File: src/rtl/alu_sequencer.sv
// alu_sequencer
//   Front-end controller for the combinational ALU. Collects operand A,
//   operand B and an operation from debounced switches/buttons, drives the
//   ALU for a single evaluation cycle, then latches and holds the result.
//
// Parameters
//   bits      operand width; ALU result width is bits+1
//
// Ports
//   clk       in   system clock, rising edge
//   reset_n   in   asynchronous active-low reset
//   value     in   operand from switches, sampled on an enter press
//   enter     in   debounced enter level
//   op_btn    in   debounced op levels {add, sub, or, and}
//   clear     in   synchronous abort to GET_A (results retained)
//   alu_res   in   ALU result
//   alu_ok    in   ALU "result fits" flag
//   alu_a     out  registered operand A
//   alu_b     out  registered operand B
//   alu_op    out  one-hot operation, non-zero only during EXEC
//   result    out  latched ALU result
//   overflow  out  latched ~alu_ok
//   done      out  one-cycle pulse when result updates
//   state     out  GET_A=0, GET_B=1, GET_OP=2, EXEC=3, SHOW=4
//
// Build option
//   ALU_SEQ_CHAIN_EN  when defined, an op press in SHOW reuses the result as
//                     operand A and the op is applied right after B is entered.

module alu_sequencer #(
    parameter int bits = 8
) (
    input  logic            clk,
    input  logic            reset_n,
    input  logic [bits-1:0] value,
    input  logic            enter,
    input  logic [3:0]      op_btn,
    input  logic            clear,
    input  logic [bits:0]   alu_res,
    input  logic            alu_ok,
    output logic [bits-1:0] alu_a,
    output logic [bits-1:0] alu_b,
    output logic [3:0]      alu_op,
    output logic [bits:0]   result,
    output logic            overflow,
    output logic            done,
    output logic [2:0]      state
);

    localparam logic [2:0] S_GET_A  = 3'd0;
    localparam logic [2:0] S_GET_B  = 3'd1;
    localparam logic [2:0] S_GET_OP = 3'd2;
    localparam logic [2:0] S_EXEC   = 3'd3;
    localparam logic [2:0] S_SHOW   = 3'd4;

    // True when exactly one bit of the op vector is set
    function automatic logic is_onehot4(input logic [3:0] v);
        return (v != 4'b0000) && ((v & (v - 4'b0001)) == 4'b0000);
    endfunction

    logic [2:0] state_r;
    logic [2:0] next_state_s;
    logic       enter_prev_r;
    logic [3:0] op_prev_r;
    logic [3:0] op_r;
    logic       enter_press_s;
    logic       op_press_s;
    logic       chain_op_s;
    logic       chain_pending_s;
    logic       load_a_s;
    logic       load_a_chain_s;
    logic       load_b_s;
    logic       load_op_s;
    logic       latch_res_s;
    logic [3:0] alu_op_next_s;

    // A press is a rising edge; an op press also needs a clean one-hot vector
    assign enter_press_s = enter & ~enter_prev_r;
    assign op_press_s    = (|(op_btn & ~op_prev_r)) & is_onehot4(op_btn);

`ifdef ALU_SEQ_CHAIN_EN
    logic chain_r;

    // Enter takes precedence over an op press in SHOW
    assign chain_op_s      = (state_r == S_SHOW) & op_press_s & ~enter_press_s;
    assign chain_pending_s = chain_r;

    // Remembers that the op is already latched so GET_B can skip GET_OP
    always_ff @(posedge clk or negedge reset_n) begin
        if (!reset_n) begin
            chain_r <= 1'b0;
        end else if (clear) begin
            chain_r <= 1'b0;
        end else if (chain_op_s) begin
            chain_r <= 1'b1;
        end else if ((state_r == S_GET_B) && enter_press_s) begin
            chain_r <= 1'b0;
        end else begin
            chain_r <= chain_r;
        end
    end
`else
    assign chain_op_s      = 1'b0;
    assign chain_pending_s = 1'b0;
`endif

    // State register and button edge-detect history
    always_ff @(posedge clk or negedge reset_n) begin
        if (!reset_n) begin
            state_r      <= S_GET_A;
            enter_prev_r <= 1'b0;
            op_prev_r    <= 4'b0000;
        end else begin
            state_r      <= next_state_s;
            enter_prev_r <= enter;
            op_prev_r    <= op_btn;
        end
    end

    // Next-state logic; clear overrides every press
    always_comb begin
        next_state_s = state_r;
        if (clear) begin
            next_state_s = S_GET_A;
        end else begin
            case (state_r)
                S_GET_A: begin
                    if (enter_press_s) next_state_s = S_GET_B;
                    else               next_state_s = state_r;
                end
                S_GET_B: begin
                    if (enter_press_s) next_state_s = chain_pending_s ? S_EXEC : S_GET_OP;
                    else               next_state_s = state_r;
                end
                S_GET_OP: begin
                    if (op_press_s) next_state_s = S_EXEC;
                    else            next_state_s = state_r;
                end
                S_EXEC: begin
                    next_state_s = S_SHOW;
                end
                S_SHOW: begin
                    if (enter_press_s)   next_state_s = S_GET_A;
                    else if (chain_op_s) next_state_s = S_GET_B;
                    else                 next_state_s = state_r;
                end
                default: begin
                    next_state_s = S_GET_A;
                end
            endcase
        end
    end

    // Load enables for the datapath registers
    always_comb begin
        load_a_s       = ~clear & (state_r == S_GET_A) & enter_press_s;
        load_a_chain_s = ~clear & chain_op_s;
        load_b_s       = ~clear & (state_r == S_GET_B) & enter_press_s;
        load_op_s      = ~clear & (((state_r == S_GET_OP) & op_press_s) | chain_op_s);
        latch_res_s    = ~clear & (state_r == S_EXEC);
        // alu_op is registered, so it is prepared on the edge entering EXEC
        if (next_state_s == S_EXEC) begin
            if (state_r == S_GET_OP) alu_op_next_s = op_btn;
            else                     alu_op_next_s = op_r;
        end else begin
            alu_op_next_s = 4'b0000;
        end
    end

    // Operand, op, result and done registers
    always_ff @(posedge clk or negedge reset_n) begin
        if (!reset_n) begin
            alu_a    <= {bits{1'b0}};
            alu_b    <= {bits{1'b0}};
            op_r     <= 4'b0000;
            alu_op   <= 4'b0000;
            result   <= {(bits+1){1'b0}};
            overflow <= 1'b0;
            done     <= 1'b0;
        end else begin
            if (load_a_s)            alu_a <= value;
            else if (load_a_chain_s) alu_a <= result[bits-1:0];
            else                     alu_a <= alu_a;
            if (load_b_s) alu_b <= value;
            else          alu_b <= alu_b;
            if (load_op_s) op_r <= op_btn;
            else           op_r <= op_r;
            alu_op <= alu_op_next_s;
            if (latch_res_s) begin
                result   <= alu_res;
                overflow <= ~alu_ok;
            end else begin
                result   <= result;
                overflow <= overflow;
            end
            done <= latch_res_s;
        end
    end

    assign state = state_r;

endmodule

File: config.mk
export PLATFORM = asap7
export DESIGN_NAME = alu_sequencer
export DESIGN_NICKNAME = d
export VERILOG_FILES = /design/src/rtl/alu_sequencer.sv
export SDC_FILE = /design/constraint.sdc
export NUM_CORES = 1
export LEC_CHECK = 0
export ABC_AREA = 1
export BUFFER_PORTS_ARGS = -buffer_cell BUFx2_ASAP7_75t_R
export CELL_PAD_IN_SITES_DETAIL_PLACEMENT = 1
export CELL_PAD_IN_SITES_GLOBAL_PLACEMENT = 1
export CORE_MARGIN = 2
export CORE_UTILIZATION = 40
export CORNER = WC
export CTS_CLUSTER_SIZE = 25
export DETAILED_ROUTE_END_ITERATION = 7
export GPL_TIMING_DRIVEN = 0
export MAX_ROUTING_LAYER = M5
export PLACE_DENSITY = 0.78
export SLEW_MARGIN = 20
export SYNTH_ARGS = -nofsm -noshare
export SYNTH_HDL_FRONTEND = slang
export SYNTH_SLANG_ARGS = --single-unit
File: constraint.sdc
# times in ps, capacitances in fF
create_clock -name clk -period 1061 [get_ports clk]
set_clock_uncertainty 15 [all_clocks]
set_input_delay 106.1 -clock clk [delete_from_list [all_inputs] [get_ports clk]]
set_output_delay 106.1 -clock clk [all_outputs]
set_load 10 [all_outputs]
==> results.md <==
- Detailed Routing Iterations Pass 1: 4
- Worst R2R Setup Slack: around 700 ps
- Startpoint Class: flip-flop
- WL final: 586 µm
- Post-synthesis xor/xnor area fraction: 0.005397
- Max-slew violations: 0
- HP Start: alu_res[3]
- Core area: just over 70 µm²
- Hold Path Depth: 2
- CTS Buffer Depth: 2
- Htree depth: 2
- RSZ-0062 raised after global routing: false
- Reg2reg start: state[2]
- Worst skew pair latency: roughly 82 ps
- Largest area contributor in the netlist: DFFASRHQNx1
- Complex-gate fraction of the synthesized area: 0.1364
- Clock tree root driver cell: BUFx2
- Gr usage total: 0.06007
- Wire length per cell: around 1.6 µm
- DP Wirelength: 476.7 µm
- Hold Crit Class: in2reg
- Finish-stage setup viols: 0
- Row count: 31
- TritonCTS buffer count: 5
- CP required: roughly 940 ps
- First-pass GRT wire length: around 950 µm
- Mapped Avg Cell Area: ~0.15 µm²
- Worst-case hold path end point: result[3]
- Peak supply drop: ~0.00063 V
- Worst-margin pin slew: between 150 and 200 ps
- Port-buffer cells: 59
- Register bit total from synthesis: 41
- Largest family of logic cells by synthesized area: simple AND/OR/NAND/NOR gates
- Final #Nets: around 330
- Sink Count: just over 40
- Post-synth top area share: 0.5231
- Final ANT Viol Nets: 0
- Congestion Overflow GR: 0
- WL M3: ~260 µm
- Sequential fraction of the synthesis area: 0.5231
- LEAKAGE: between 300 and 400 nW
- Initial Util: 0.4161
- Routability congestion estimate: approximately 0.55
- # IOs: 60
- Via count: approximately 1900
- Distinct cell type count after synthesis: 26
- Max frequency: 2289 MHz
- Final std cells w/o fill: roughly 370
- Crit Path Class: reg2out
- Die Span X: approximately 13 µm
- Iter 0 DRT Violations: 28
- Share of layout cells above drive strength 1: 0.3529
- M4 wire length: about 94 µm
- Slew headroom: 0.4166
- Vias in the first global route: roughly 2000
- TNS Setup: 0 ps
- Synthesized-area fraction occupied by adder cells: 0
- Fill count: 530
- Die Area: approximately 160 µm²
- Synth warn: 1
- R2R Path End: alu_b[5]
- DP Cell Count: approximately 360
- Ranking of synthesized cells by area: DFFASRHQNx1, AO21x1, INVx1, NOR2x1, OAI21x1
- Pwr dens: roughly 2800 nW/µm²
- Diode count: 0
- Cells after synthesis: 194
- CTS tree: built
- WL M2: between 200 and 250 µm
- Worst-path fanout max: 4
- Simple-Gate Fraction of Synth Area: 0.2134
- CP arrival: around 320 ps
- Clk slew on worst S/H paths: between 60 and 70 ps
- Final hold viol count: 0
- Number of remaining DRC errors: 0
- Layout area overhead: 30.57%
- Largest net degree at the start of global routing: 42
- Die Y-Extent: 12.62 µm
- Via/cell ratio: roughly 5
- Fin crit period: about 440 ps
- Reg2reg path depth: 7
- CP Capture Type: output pin
- Status: finished clean
- Syn Std Cell Area: between 20 and 30 µm²
- Final period util: 0.4117
- Max-capacitance violation count: 0
==> synthesized netlist by cell type, drive strengths merged <==
master     instances
NAND2             20
AND3               3
BUF                9
AOI21              4
OA21               1
AND4               1
INV               44
TIEHI              1
XOR2               1
NOR2              22
AO21              21
NAND3              5
DFFASRHQN         41
OAI21             14
AND2               7
==> stage by stage <==
stage	total power, mW	utilization	cell area [µm²]	setup slack [ps]	hold WS [ps]
after floorplan	0.07783	-	31.46	684.6	62.85
after global placement	0.08823	0.5261	37.57	681.9	66.06
after detailed placement	0.08876	0.5263	37.59	682.5	67.83
after CTS	0.1101	0.5392	38.51	620.0	1.551
after global routing	0.1132	0.5433	38.80	609.4	18.85
final	0.1094	0.5433	38.80	624.2	26.78
==> registers in the layout, summed over array words and instances (netlist names) <==
name and count:
result 9, alu_a 8, alu_b 8, alu_op 4
op_prev_r 4, state 3, op_r 2, done 1
enter_prev_r 1, overflow 1
==> how the worst max path moves through the flow <==
stage | startpoint | to | slack (ps) | cells after the start
after floorplan | state[2] | alu_b[5] | 685 | 7
after global placement | clear | state[0] | 682 | 7
after detailed placement | clear | state[0] | 683 | 7
after CTS | state[2] | state[2] | 620 | 2
after global routing | state[2] | state[2] | 609 | 2
final | state[2] | state[2] | 624 | 2
==> cell families (layout without fill, tap and decap cells) <==
group / after synthesis / in the layout
simple gates: 58 / 58
buf+inv: 53 / 125
flops: 41 / 41
compound gates: 40 / 40
other cells: 1 / 41
xor+xnor: 1 / 1
==> final cells by class <==
class,count,area [µm²],area share
plain buffers,9,1.516,0.03908
inverters,44,2.056,0.05299
repair buffers,64,4.680,0.1206
multi-input cells,99,10.56,0.2721
flip-flops and latches,41,15.54,0.4006
tie cells,41,1.793,0.04622
well taps,62,1.808,0.04660
clock buffers,7,0.7436,0.01917
clock inverters,1,0.1021,0.002631
==> what timing repair did <==
item,4_1_cts,5_1_grt
endpoints found under the hold margin,1,4
hold buffers,1,4
resized for setup,0,0
setup buffers,0,0
==> power by group <==
| part | leakage, nW | internal [mW] | switching (mW) |
|---|---|---|---|
| logic | 277 | 0.0133 | 0.0322 |
| clock network | 14.0 | 0.00988 | 0.0120 |
| registers | 98.6 | 0.0372 | 0.00439 |
==> worst max-delay path, cell delays in order (launching register included) <==
cell and delay (ps):
DFFASRHQNx1 136, INVx4 30, BUFx2 65
==> per-layer routing <==
layer,share of wire,global-route usage,vias up
M3,0.44,0.08891,109
M1,-,-,757
M2,0.35,0.08128,973
M7,0,-,-
M6,0,-,0
M5,0.051,0.01759,0
M4,0.16,0.03997,27
==> placed cells by master (no fill, tap or decap), drive strengths merged <==
cell type,Yosys,routed
XOR2,1,1
OAI21,14,14
TIEHI,1,41
AND2,7,7
AO21,21,21
INV,44,45
NAND2,20,20
AND4,1,1
DFFASRHQN,41,41
BUF,9,80
OA21,1,1
NOR2,22,22
AND3,3,3
AOI21,4,4
NAND3,5,5
(Power assumes the default switching activity.)
